===== src/rtl/regs_wr_arbiter_pkg.sv =====
// Shared encodings for the register-bank write arbiter: bank control codes,
// load-unit width modes and grant identifiers.
package regs_pkg;

    localparam logic [2:0] CTL_FULL = 3'b000;
    localparam logic [2:0] CTL_LO   = 3'b001;
    localparam logic [2:0] CTL_HI   = 3'b010;
    localparam logic [2:0] CTL_PC   = 3'b011;
    localparam logic [2:0] CTL_IDLE = 3'b111;

    typedef enum logic [1:0] {
        MODE_FULL     = 2'b00,
        MODE_LO       = 2'b01,
        MODE_HI       = 2'b10,
        MODE_FULL_ALT = 2'b11
    } mem_mode_e;

    typedef enum logic [1:0] {
        GNT_NONE = 2'b00,
        GNT_ALU  = 2'b01,
        GNT_MEM  = 2'b10,
        GNT_PC   = 2'b11
    } grant_e;

    function automatic logic [15:0] reg_onehot(input logic [3:0] idx);
        reg_onehot = 16'd1 << idx;
    endfunction

    // Mode 11 is not a real width; the bank sees it as a full write.
    function automatic logic [2:0] mode_to_ctl(input logic [1:0] mode);
        case (mode)
            MODE_LO: mode_to_ctl = CTL_LO;
            MODE_HI: mode_to_ctl = CTL_HI;
            default: mode_to_ctl = CTL_FULL;
        endcase
    endfunction

endpackage


===== src/rtl/regs_wr_arbiter_rr_arbiter3.sv =====
// Round-robin pick among up to three requesters, with its own pointer that
// advances past the winner only when this arbiter issues a grant.
module rr_arbiter3 #(
    parameter int NUM_REQ = 3
) (
    input  logic       clk,
    input  logic       rst,
    input  logic       en,
    input  logic [2:0] req,
    output logic [2:0] grant
);

    logic [1:0] ptr_q;
    logic [1:0] next_ptr;
    logic [1:0] idx;
    logic       any;

    // Scan from the preferred slot around the ring; first requester wins.
    always_comb begin
        grant    = 3'b000;
        next_ptr = ptr_q;
        idx      = 2'b00;
        any      = 1'b0;
        for (int k = 0; k < NUM_REQ; k++) begin
            idx = 2'((int'(ptr_q) + k) % NUM_REQ);
            if (en && !any && req[idx]) begin
                grant[idx] = 1'b1;
                any        = 1'b1;
                next_ptr   = (idx == 2'(NUM_REQ - 1)) ? 2'd0 : idx + 2'd1;
            end
        end
    end

    always_ff @(posedge clk or posedge rst) begin
        if (rst) begin
            ptr_q <= 2'd0;
        end else if (any) begin
            ptr_q <= next_ptr;
        end
    end

endmodule


===== src/rtl/regs_wr_arbiter.sv =====
// Shares the register bank's single write port between ALU writeback, the
// load unit and PC-save, registering the winner into a one-cycle output stage.
module regs_wr_arbiter
    import regs_pkg::*;
#(
    parameter int PC_PRIO = 1,
    parameter int PC_REG  = 15
) (
    input  logic        clk,
    input  logic        rst,
    input  logic        freeze,
    input  logic        alu_valid,
    output logic        alu_ready,
    input  logic [3:0]  alu_reg,
    input  logic [31:0] alu_data,
    input  logic        mem_valid,
    output logic        mem_ready,
    input  logic [3:0]  mem_reg,
    input  logic [1:0]  mem_mode,
    input  logic [31:0] mem_data,
    input  logic        pc_valid,
    output logic        pc_ready,
    input  logic [31:0] pc_value,
    output logic [3:0]  rb_inpC,
    output logic [31:0] rb_data,
    output logic [31:0] rb_pc,
    output logic [2:0]  rb_control,
    output logic [15:0] pend_mask,
    output logic [1:0]  last_grant
);

    localparam logic PRIO = (PC_PRIO != 0);

    logic       allow;
    logic       pc_pick;
    logic       rr_en;
    logic [2:0] rr_req;
    logic [2:0] rr_grant;

    // With priority on, PC bypasses the ring entirely so its grants never
    // disturb the ALU/load pointer; otherwise PC is the third ring slot.
    assign allow   = !freeze && !rst;
    assign pc_pick = PRIO && pc_valid && allow;
    assign rr_en   = allow && !pc_pick;
    assign rr_req  = {(!PRIO && pc_valid), mem_valid, alu_valid};

    rr_arbiter3 #(
        .NUM_REQ (PRIO ? 2 : 3)
    ) u_rr (
        .clk   (clk),
        .rst   (rst),
        .en    (rr_en),
        .req   (rr_req),
        .grant (rr_grant)
    );

    assign alu_ready = rr_grant[0];
    assign mem_ready = rr_grant[1];
    assign pc_ready  = pc_pick | rr_grant[2];

    // Output stage reloads every edge; a PC write leaves inpC/data untouched.
    always_ff @(posedge clk or posedge rst) begin
        if (rst) begin
            rb_inpC    <= 4'd0;
            rb_data    <= 32'd0;
            rb_pc      <= 32'd0;
            rb_control <= CTL_IDLE;
            pend_mask  <= 16'd0;
            last_grant <= GNT_NONE;
        end else begin
            rb_control <= CTL_IDLE;
            pend_mask  <= 16'd0;
            last_grant <= GNT_NONE;
            if (alu_ready) begin
                rb_inpC    <= alu_reg;
                rb_data    <= alu_data;
                rb_control <= CTL_FULL;
                pend_mask  <= reg_onehot(alu_reg);
                last_grant <= GNT_ALU;
            end else if (mem_ready) begin
                rb_inpC    <= mem_reg;
                rb_data    <= mem_data;
                rb_control <= mode_to_ctl(mem_mode);
                pend_mask  <= reg_onehot(mem_reg);
                last_grant <= GNT_MEM;
            end else if (pc_ready) begin
                rb_pc      <= pc_value;
                rb_control <= CTL_PC;
                pend_mask  <= reg_onehot(4'(PC_REG));
                last_grant <= GNT_PC;
            end
        end
    end

endmodule

===== config.mk =====
export PLATFORM = ihp-sg13g2
export DESIGN_NAME = regs_wr_arbiter
export DESIGN_NICKNAME = d
export VERILOG_FILES = /design/src/rtl/regs_wr_arbiter_pkg.sv /design/src/rtl/regs_wr_arbiter_rr_arbiter3.sv /design/src/rtl/regs_wr_arbiter.sv
export SDC_FILE = /design/constraint.sdc
export NUM_CORES = 1
export LEC_CHECK = 0
export BUFFER_PORTS_ARGS = -buffer_cell sg13g2_buf_2
export CAP_MARGIN = 15
export CELL_PAD_IN_SITES_DETAIL_PLACEMENT = 0
export CELL_PAD_IN_SITES_GLOBAL_PLACEMENT = 2
export CORE_MARGIN = 18
export CORE_UTILIZATION = 24
export DETAILED_ROUTE_END_ITERATION = 6
export PLACE_DENSITY = 0.65
export RECOVER_POWER = 100
export SKIP_LAST_GASP = 1
export SYNTH_ARGS = -nofsm -noshare
export SYNTH_HDL_FRONTEND = slang
export SYNTH_HIERARCHICAL = 1
export SYNTH_SLANG_ARGS = --single-unit

===== constraint.sdc =====
create_clock -name clk -period 5 [get_ports clk]
set_clock_uncertainty 0.15 [all_clocks]
set_input_delay 0.5 -clock clk [delete_from_list [all_inputs] [get_ports clk]]
set_output_delay 0.5 -clock clk [all_outputs]
set_load 0.005 [all_outputs]

==> impl_metrics.csv, run 1 <==
group,metric,value,unit
sta,rsz0062_at_grt,"no",
sta,fin_crit_sh,0.473,
logic_synthesis,ys_warn_count,4,
global_routing,antenna_found_initial,0,
placement,dpl.hpwl,16.4,mm
layout,drive_gt1_frac,0.217,
placement,dp_slack,2.54,ns
placement,dp.cells,585,
die,rows,45,
power,power.share.clock,0.341,
power,p_switching,369,uW
die,io_pins,204,
clock_tree,clk_pin_slew,0.03,ns
layout,n_fill_cell,1947,
sta,setup_viol,0,
sta,fin_hold_ws,0.147,ns
layout,layout.cells.non_filler,608,
sta,tightest_slew,0.532,ns
min_path,hold_path_class,"flip-flop to flip-flop",
setup_path,cpMostUsedCell,"buf_1",
outcome,outcome,"finished, violations left",
setup_path,critPathTopFamily,"buffers and inverters",
die,core_area,29100,um2
clock_tree,insertion_delay,0.30,ns
detailed_routing,wl_per_cell,32.2,um
layout,syn2layout_area_growth,35.8,%
detailed_routing,viasPerCell,5.46,
sta,drv_fanout,1,
layout,antenna_cells,0,
logic_synthesis,synth_fp_nets,474,
die,start_util,0.244,
setup_path,cp-start-kind,"primary input",
setup_path,end_kind,"flip-flop",
detailed_routing,routed_wl,19.6,mm
power,power_density,215,nW/um2
setup_path,cp_cell_sequence,"buf_1 > nor3_1 > and2_1 > and2_1 > nor3_1 > buf_1 > buf_1 > buf_1 > mux2_1",
setup_path,reg2reg_depth,7,
setup_path,crit_type,"primary input to flip-flop",
die,tap_cells,0,
detailed_routing,via_count,3320,
power,p_sw_frac,0.178,
setup_path,crit_cells,9,
detailed_routing,drc,0,
power,comb_power_share,0.105,
clock_tree,ctsResizeCount,0,
power,ir_worst_vdd,0.00241,V
global_routing,grt_pass1_vias,3799,
flow_run,max_cap_viol_count,0,
sta,slew_headroom,0.788,
sta,hold_violations,0,
die,die_h,208,um
detailed_routing,initialDrtViolationCount,114,
clock_tree,clock_path_buffers,2,
sta,fin_crit,2.36,ns
min_path,hold_depth,1,
clock_tree,cts_setup_buffers,0,
sta,fmax,423,MHz
die,dieArea,43300,um2
power,p_leak,1270,nW
detailed_routing,ant_nets,0,
global_routing,grt_pass1_wl,28.3,mm
global_routing,grt_start_max_net_pins,17,
clock_tree,cts_tree,"done",
power,seqPwrFrac,0.553,
setup_path,crit_fanout,8,
layout,nets,716,
clock_tree,htreeDepth,4,
power,intPower,1.70,mW
clock_tree,cts_root_buf,"buf_8",
placement,placed_area,9040,um2
global_routing,grt.overflow.total,0,
logic_synthesis,syn_avg_cell_area,19.6,um2
sta,setup_tns,0,ns
setup_path,cpMaxStageDelayCell,"nor3_1",
clock_tree,cts_sinks,90,
outcome,failed_checks,"fanout limit",
clock_tree,cts_buffers,17,
setup_path,timing.critical_path.buf_inv,4,
logic_synthesis,syn-cell-area,7100,um2
layout,final_area,9640,um2
setup_path,critPathMaxStageDelay,0.45,ns
clock_tree,cts_hold_buf,0,
placement,gp_congestion,0.574,
global_routing,grt_usage,0.0606,
placement,port_buffers,203,
setup_path,worst_ep_arrival_time,2.40,ns
die,die_w,208,um
sta,slew_violations,0,
setup_path,cp_data_required_time,5.03,ns
logic_synthesis,synthCells,362,
sta,setup_slack,2.64,ns
detailed_routing,dr.pass1.iters,4,
[per-stage QoR]
step / util / power, mW
floorplan: - / 1.25
global placement: 0.310 / 1.40
detailed placement: 0.310 / 1.40
CTS: 0.337 / 2.12
global route: 0.331 / 2.15
finish: 0.331 / 2.07
[flip-flops by register name (all words and copies together) (netlist names)]
signal / cells
rb_data: 32
rb_pc: 32
pend_mask: 16
rb_inpC: 4
rb_control: 3
last_grant: 2
u_rr/ptr_q: 1
[power groups by stage]
stage | Clock [mW] | Combinational [mW] | Sequential, mW
2_1_floorplan | 0 | 0.0953 | 1.15
3_3_place_gp | 0 | 0.243 | 1.16
3_5_place_dp | 0 | 0.247 | 1.15
4_1_cts | 0.726 | 0.245 | 1.15
5_1_grt | 0.750 | 0.245 | 1.16
6_report | 0.707 | 0.218 | 1.15
[cells in the final DEF (no fill, tap or decap), types with 5 or more instances in the layout]
master,n
dfrbpq_1,90
nor2b_1,5
buf_1,132
o21ai_1,52
inv_1,15
nand2_1,48
buf_16,16
nand3_1,7
mux2_1,30
buf_2,111
and2_1,36
a21oi_1,41
nand2b_1,6
[path summary, 6_finish.rpt]
path | from | end | slack, ns
max reg2reg | u_rr/ptr_q[0] | rb_pc[24] | 2.85
max in group asynchronous | rst | rb_data[7] | 3.29
min | u_rr/ptr_q[0] | u_rr/ptr_q[0] | 0.15
min reg2reg | u_rr/ptr_q[0] | u_rr/ptr_q[0] | 0.15
min in group asynchronous | rst | u_rr/ptr_q[0] | 0.31
max | rst | rb_pc[24] | 2.64
[per-layer routing]
layer | vias up | wire length, um | global-route usage
Metal2 | 1513 | 9020 | 0.129
Metal1 | 1783 | - | -
Metal4 | 0 | 153 | 0
Metal3 | 24 | 10400 | 0.114
Metal5 | - | 0 | 0
[worst register-to-register path, delay by kind of cell (launching register included)]
family	cells	stage delay, ns
DFF	1	0.19
buffers and inverters	3	0.80
muxes	1	0.22
and+or+nand+nor	3	0.67
[layout make-up]
class | instances | area, um2 | share of cell area
Sequential cell | 90 | 4410 | 0.457
Multi-Input combinational cell | 242 | 2430 | 0.252
Timing Repair Buffer | 243 | 1970 | 0.204
Clock buffer | 17 | 749 | 0.0777
Inverter | 9 | 49.0 | 0.00508
Clock inverter | 6 | 32.7 | 0.00339
Tie cell | 1 | 7.26 | 0.000753
No activity file was read; power rests on OpenSTA's default activity.
==> inputs of run 2 (changes only) <==
--- a/config.mk
+++ b/config.mk
@@ -5,6 +5,7 @@
 export SDC_FILE = /design/constraint.sdc
 export NUM_CORES = 1
 export LEC_CHECK = 0
+export ABC_AREA = 1
 export BUFFER_PORTS_ARGS = -buffer_cell sg13g2_buf_2
 export CAP_MARGIN = 15
 export CELL_PAD_IN_SITES_DETAIL_PLACEMENT = 0
@@ -12,7 +13,7 @@
 export CORE_MARGIN = 18
 export CORE_UTILIZATION = 24
 export DETAILED_ROUTE_END_ITERATION = 6
-export PLACE_DENSITY = 0.65
+export PLACE_DENSITY = 0.67
 export RECOVER_POWER = 100
 export SKIP_LAST_GASP = 1
 export SYNTH_ARGS = -nofsm -noshare
==> constraint.sdc (replaced) <==
create_clock -name clk -period 2.3 [get_ports clk]
set_clock_uncertainty 0.15 [all_clocks]
set_input_delay 0.23 -clock clk [delete_from_list [all_inputs] [get_ports clk]]
set_output_delay 0.23 -clock clk [all_outputs]
set_load 0.005 [all_outputs]
==> run 2 against run 1 <==
Net effect:
- the flow still finishes with violations (fanout limit)
- worst hold slack got worse by 0.12 ns
- clock power increased by 120%
- die area increased by 2.0%
- sequential share of layout area decreased by 7.4 points
- critical path type unchanged
- critical endpoint is now rb_data[10]
- highest routed layer unchanged
==> impl_metrics.csv, run 2 <==
group,metric,value,unit
setup_path,reg2reg_depth,9,
sta,tightest_slew,0.352,ns
layout,final_area,11500,um2
global_routing,grt_start_max_net_pins,17,
layout,nets,902,
flow_run,max_cap_viol_count,0,
layout,mostFrequentLayoutCell,"nand2_1",
layout,drive_gt1_frac,0.166,
layout,n_fill_cell,1925,
placement,dpl.hpwl,17.2,mm
detailed_routing,ant_nets,0,
clock_tree,insertion_delay,0.30,ns
setup_path,r2r-start,"u_rr/ptr_q[0]",
placement,dp.cells,667,
layout,syn2layout_area_growth,58.2,%
setup_path,crit_type,"primary input to flip-flop",
die,io_pins,204,
global_routing,grt_pass1_vias,4593,
setup_path,worst_ep_arrival_time,2.11,ns
setup_path,r2r_slack,0.45,ns
placement,gp_congestion,0.595,
layout,reg_top3,"rb_data x32, rb_pc x32, pend_mask x16",
global_routing,grt_pass1_wl,33.3,mm
global_routing,antenna_found_initial,0,
setup_path,end_kind,"flip-flop",
sta,setup_tns,0,ns
detailed_routing,routed_wl,22.1,mm
die,start_util,0.246,
power,power_density,413,nW/um2
outcome,failed_checks,"fanout limit",
die,rows,45,
die,die_h,210,um
logic_synthesis,syn_avg_cell_area,16.4,um2
logic_synthesis,syn-cell-area,7270,um2
global_routing,grt.overflow.total,0,
min_path,hold_depth,3,
logic_synthesis,synth_fp_nets,554,
sta,rsz0062_at_grt,"no",
clock_tree,clock_path_buffers,2,
layout,multi_input_area,2470,um2
sta,fmax,481,MHz
sta,setup_slack,0.222,ns
placement,dp_slack,0.286,ns
sta,fin_hold_ws,0.0254,ns
setup_path,reg2reg_to,"rb_data[11]",
die,core_area,29600,um2
outcome,outcome,"finished, violations left",
clock_tree,htreeDepth,4,
detailed_routing,wl_per_cell,27.8,um
setup_path,cp-start-kind,"primary input",
placement,port_buffers,203,
min_path,min_to,"rb_inpC[3]",
sta,slew_headroom,0.859,
layout,antenna_cells,0,
layout,utilization,0.389,
placement,placed_area,9200,um2
clock_tree,cts_root_buf,"buf_8",
power,p_leak,1200,nW
die,dieArea,44100,um2
logic_synthesis,ys_warn_count,4,
clock_tree,cts_setup_buffers,0,
die,die_w,210,um
sta,hold_violations,0,
power,ir_worst_vdd,0.00675,V
detailed_routing,drc,0,
layout,final_cell_mix,"178 x nand2_1, 141 x buf_1, 111 x buf_2",
detailed_routing,via_count,4178,
min_path,hold_path_class,"primary input to flip-flop",
sta,slew_violations,0,
detailed_routing,viasPerCell,5.26,
sta,drv_fanout,1,
layout,layout.cells.non_filler,794,
sta,fin_crit,2.08,ns
detailed_routing,dr.pass1.iters,4,
layout,regArea,4410,um2
sta,setup_viol,0,
clock_tree,clk_pin_slew,0.03,ns
clock_tree,cts_tree,"done",
detailed_routing,initialDrtViolationCount,149,
sta,fin_crit_sh,0.903,
min_path,min-delay-start,"alu_reg[3]",
global_routing,grt_usage,0.0672,
clock_tree,cts_buffers,17,
die,tap_cells,0,
logic_synthesis,synthCells,442,
power,finalPower,4.75,mW
setup_path,cp_data_required_time,2.33,ns
setup_path,crit_fanout,8,
clock_tree,cts_sinks,90,
run 2: report_power, final:
part           internal, mW  switching, mW
Sequential             2.41         0.0802
Clock                  1.05          0.500
Combinational         0.428          0.281
Total                  3.89          0.861
run 2: timing repair:
action / 4_1_cts / 5_1_grt
setup endpoints to repair: 0 / 8
resized for setup: 0 / 1
hold endpoints to repair: 70 / 0
hold buffers: 104 / 0
run 2: cell type report:
type / count / share of cell area
sequential: 90 / 0.383
timing repair buffer: 356 / 0.324
multi-input combinational: 306 / 0.215
clock buffer: 17 / 0.0652
inverter: 18 / 0.00852
clock inverter: 6 / 0.00284
tie: 1 / 0.000631
run 2: worst max-delay path, stage by stage:
cell,delay [ns]
dlygate4sd3_1,0.36
buf_1,0.11
nand2_1,0.07
a21oi_1,0.16
buf_1,0.24
buf_1,0.22
buf_1,0.21
nand2_1,0.08
nand3_1,0.05
dlygate4sd3_1,0.36
run 2: worst max-delay path by stage:
stage	start	to	cells after the start
floorplan	rst	last_grant[0]	1
global placement	rst	pend_mask[2]	9
detailed placement	rst	pend_mask[5]	9
CTS	alu_valid	rb_data[14]	10
global route	alu_valid	rb_data[14]	10
finish	alu_valid	rb_data[10]	10
run 2: metal layers:
metal   vias up  part of all wire  routed length (um)  GRT usage
Metal1     2203                 -                   -          -
Metal2     1929              0.49               10700      0.155
Metal3       46              0.51               11200      0.118
Metal4        0            0.0091                 201          0
Metal5        -                 0                   0          0
==> inputs of run 3 (changes only) <==
--- a/config.mk
+++ b/config.mk
@@ -9,11 +9,11 @@
 export BUFFER_PORTS_ARGS = -buffer_cell sg13g2_buf_2
 export CAP_MARGIN = 15
 export CELL_PAD_IN_SITES_DETAIL_PLACEMENT = 0
-export CELL_PAD_IN_SITES_GLOBAL_PLACEMENT = 2
+export CELL_PAD_IN_SITES_GLOBAL_PLACEMENT = 1
 export CORE_MARGIN = 18
 export CORE_UTILIZATION = 24
 export DETAILED_ROUTE_END_ITERATION = 6
-export PLACE_DENSITY = 0.67
+export PLACE_DENSITY = 0.55
 export RECOVER_POWER = 100
 export SKIP_LAST_GASP = 1
 export SYNTH_ARGS = -nofsm -noshare
==> run 3 against run 2 <==
Net effect:
- the flow still finishes with violations (fanout limit)
- utilization up 0.20 points
- non-clock buffer count rose by 7
- register-to-register slack about the same
- first-iteration DRC count increased by 8.1%
- cell area increased by 0.52%
- worst setup slack improved by 0.040 ns
- via count decreased by 0.69%
- combinational power is 1% lower
- worst hold slack worse by 0.0076 ns
- critical endpoint is now rb_data[6]
- largest power group unchanged
==> impl_metrics.csv, run 3 (synthesized netlist as in run 2, its figures left out) <==
group,metric,value,unit
layout,antenna_cells,0,
setup_path,crit_type,"primary input to flip-flop",
detailed_routing,routed_wl,21.5,mm
layout,reg_top3,"rb_data x32, rb_pc x32, pend_mask x16",
setup_path,end_kind,"flip-flop",
clock_tree,cts_buffers,17,
sta,setup_tns,0,ns
power,ir_worst_vdd,0.0101,V
clock_tree,htreeDepth,4,
power,power.share.clock,0.324,
sta,drv_fanout,1,
placement,dp.cells,673,
setup_path,cp-start-kind,"primary input",
global_routing,grt_pass1_vias,4595,
power,power_density,408,nW/um2
clock_tree,cts_tree,"done",
sta,rsz0062_at_grt,"no",
die,die_w,210,um
detailed_routing,via_count,4149,
sta,fin_crit_sh,0.886,
die,tap_cells,0,
power,intPower,3.89,mW
min_path,hold_depth,4,
die,dieArea,44100,um2
setup_path,worst_ep_arrival_time,2.07,ns
layout,syn2layout_area_growth,59.0,%
clock_tree,clk_pin_slew,0.03,ns
global_routing,grt_pass1_wl,33.0,mm
die,start_util,0.246,
die,die_h,210,um
global_routing,grt.overflow.total,0,
sta,fin_crit,2.04,ns
placement,gp_congestion,0.582,
clock_tree,cts_root_buf,"buf_8",
layout,mostFrequentLayoutCell,"nand2_1",
die,rows,45,
power,finalPower,4.72,mW
power,seqPwrFrac,0.527,
outcome,failed_checks,"fanout limit",
placement,dpl.hpwl,17.1,mm
power,comb_power_share,0.148,
clock_tree,clock_path_buffers,2,
sta,slew_headroom,0.841,
layout,drive_gt1_frac,0.165,
detailed_routing,viasPerCell,5.18,
detailed_routing,wl_per_cell,26.9,um
global_routing,grt_start_max_net_pins,17,
detailed_routing,dr.pass1.iters,4,
power,p_switching,836,uW
outcome,outcome,"finished, violations left",
global_routing,grt_usage,0.0663,
layout,final_cell_mix,"177 x nand2_1, 147 x buf_1, 111 x buf_2",
clock_tree,cts_setup_buffers,0,
clock_tree,insertion_delay,0.29,ns
sta,fin_hold_ws,0.0179,ns
sta,hold_violations,0,
setup_path,reg2reg_depth,8,
layout,layout.cells.non_filler,801,
setup_path,r2r_slack,0.46,ns
sta,fmax,491,MHz
detailed_routing,ant_nets,0,
sta,tightest_slew,0.398,ns
min_path,hold_path_class,"primary input to flip-flop",
detailed_routing,drc,0,
setup_path,cp_data_required_time,2.33,ns
detailed_routing,initialDrtViolationCount,161,
setup_path,crit_fanout,8,
clock_tree,cts_sinks,90,
die,io_pins,204,
sta,setup_viol,0,
power,p_sw_frac,0.177,
die,core_area,29600,um2
flow_run,max_cap_viol_count,0,
power,p_leak,1200,nW
placement,port_buffers,203,
layout,nets,909,
layout,utilization,0.391,
sta,slew_violations,0,
global_routing,antenna_found_initial,0,
## run 3: cell count changes in the layout (fill, tap and decap cells not counted), sizes merged
cell         previous run  this run
dlygate4sd3           104       105
buf                   269       275
## run 3: worst max-delay path: stages
cell           delay, ns
dlygate4sd3_1       0.38
buf_1               0.10
nand2_1             0.05
a21oi_1             0.06
nor2_1              0.34
buf_1               0.27
buf_2               0.18
nand2_1             0.07
nand3_1             0.05
dlygate4sd3_1       0.36
## run 3: final timing paths
kind	start	end
worst max-delay path	alu_valid	rb_data[6]
worst min-delay path	mem_valid	u_rr/ptr_q[0]
worst max register to register	u_rr/ptr_q[0]	rb_data[6]
worst min register to register	rb_pc[3]	rb_pc[3]
max in group asynchronous	rst	rb_data[6]
min in group asynchronous	rst	u_rr/ptr_q[0]
## run 3: layout make-up
| type | instances | area (um2) |
|---|---|---|
| clock inverter | 6 | 32.7 |
| timing repair buffer | 363 | 3790 |
| tie | 1 | 7.26 |
| inverter | 18 | 98.0 |
| fill | 1936 | 18000 |
| clock buffer | 17 | 749 |
| multi-input combinational | 306 | 2470 |
| sequential | 90 | 4410 |
## run 3: what timing repair did
item | 4_1_cts | 5_1_grt
hold buffers | 102 | 3
hold endpoints to repair | 70 | 7
gates resized for setup | 0 | 0
## run 3: power by group through the flow
stage	Clock (mW)	Combinational, mW	Sequential, mW
final	1.53	0.700	2.49
after global routing	1.64	0.776	2.51
after CTS	1.57	0.752	2.50
after detailed placement	0	0.524	2.51
after global placement	0	0.519	2.51
after floorplan	0	0.188	2.50
## run 3: per-stage QoR
stage               cell area, um2  worst slack (ns)
CTS                          11700             0.225
global route                 11600            0.0534
detailed placement            9250             0.325
global placement              9250             0.348
floorplan                     7270             0.174
finish                       11600             0.262
## run 3: metal layers
layer	routed length [um]	track usage
Metal2	11900	0.166
Metal3	9620	0.106
Metal4	68	0
Metal5	0	0
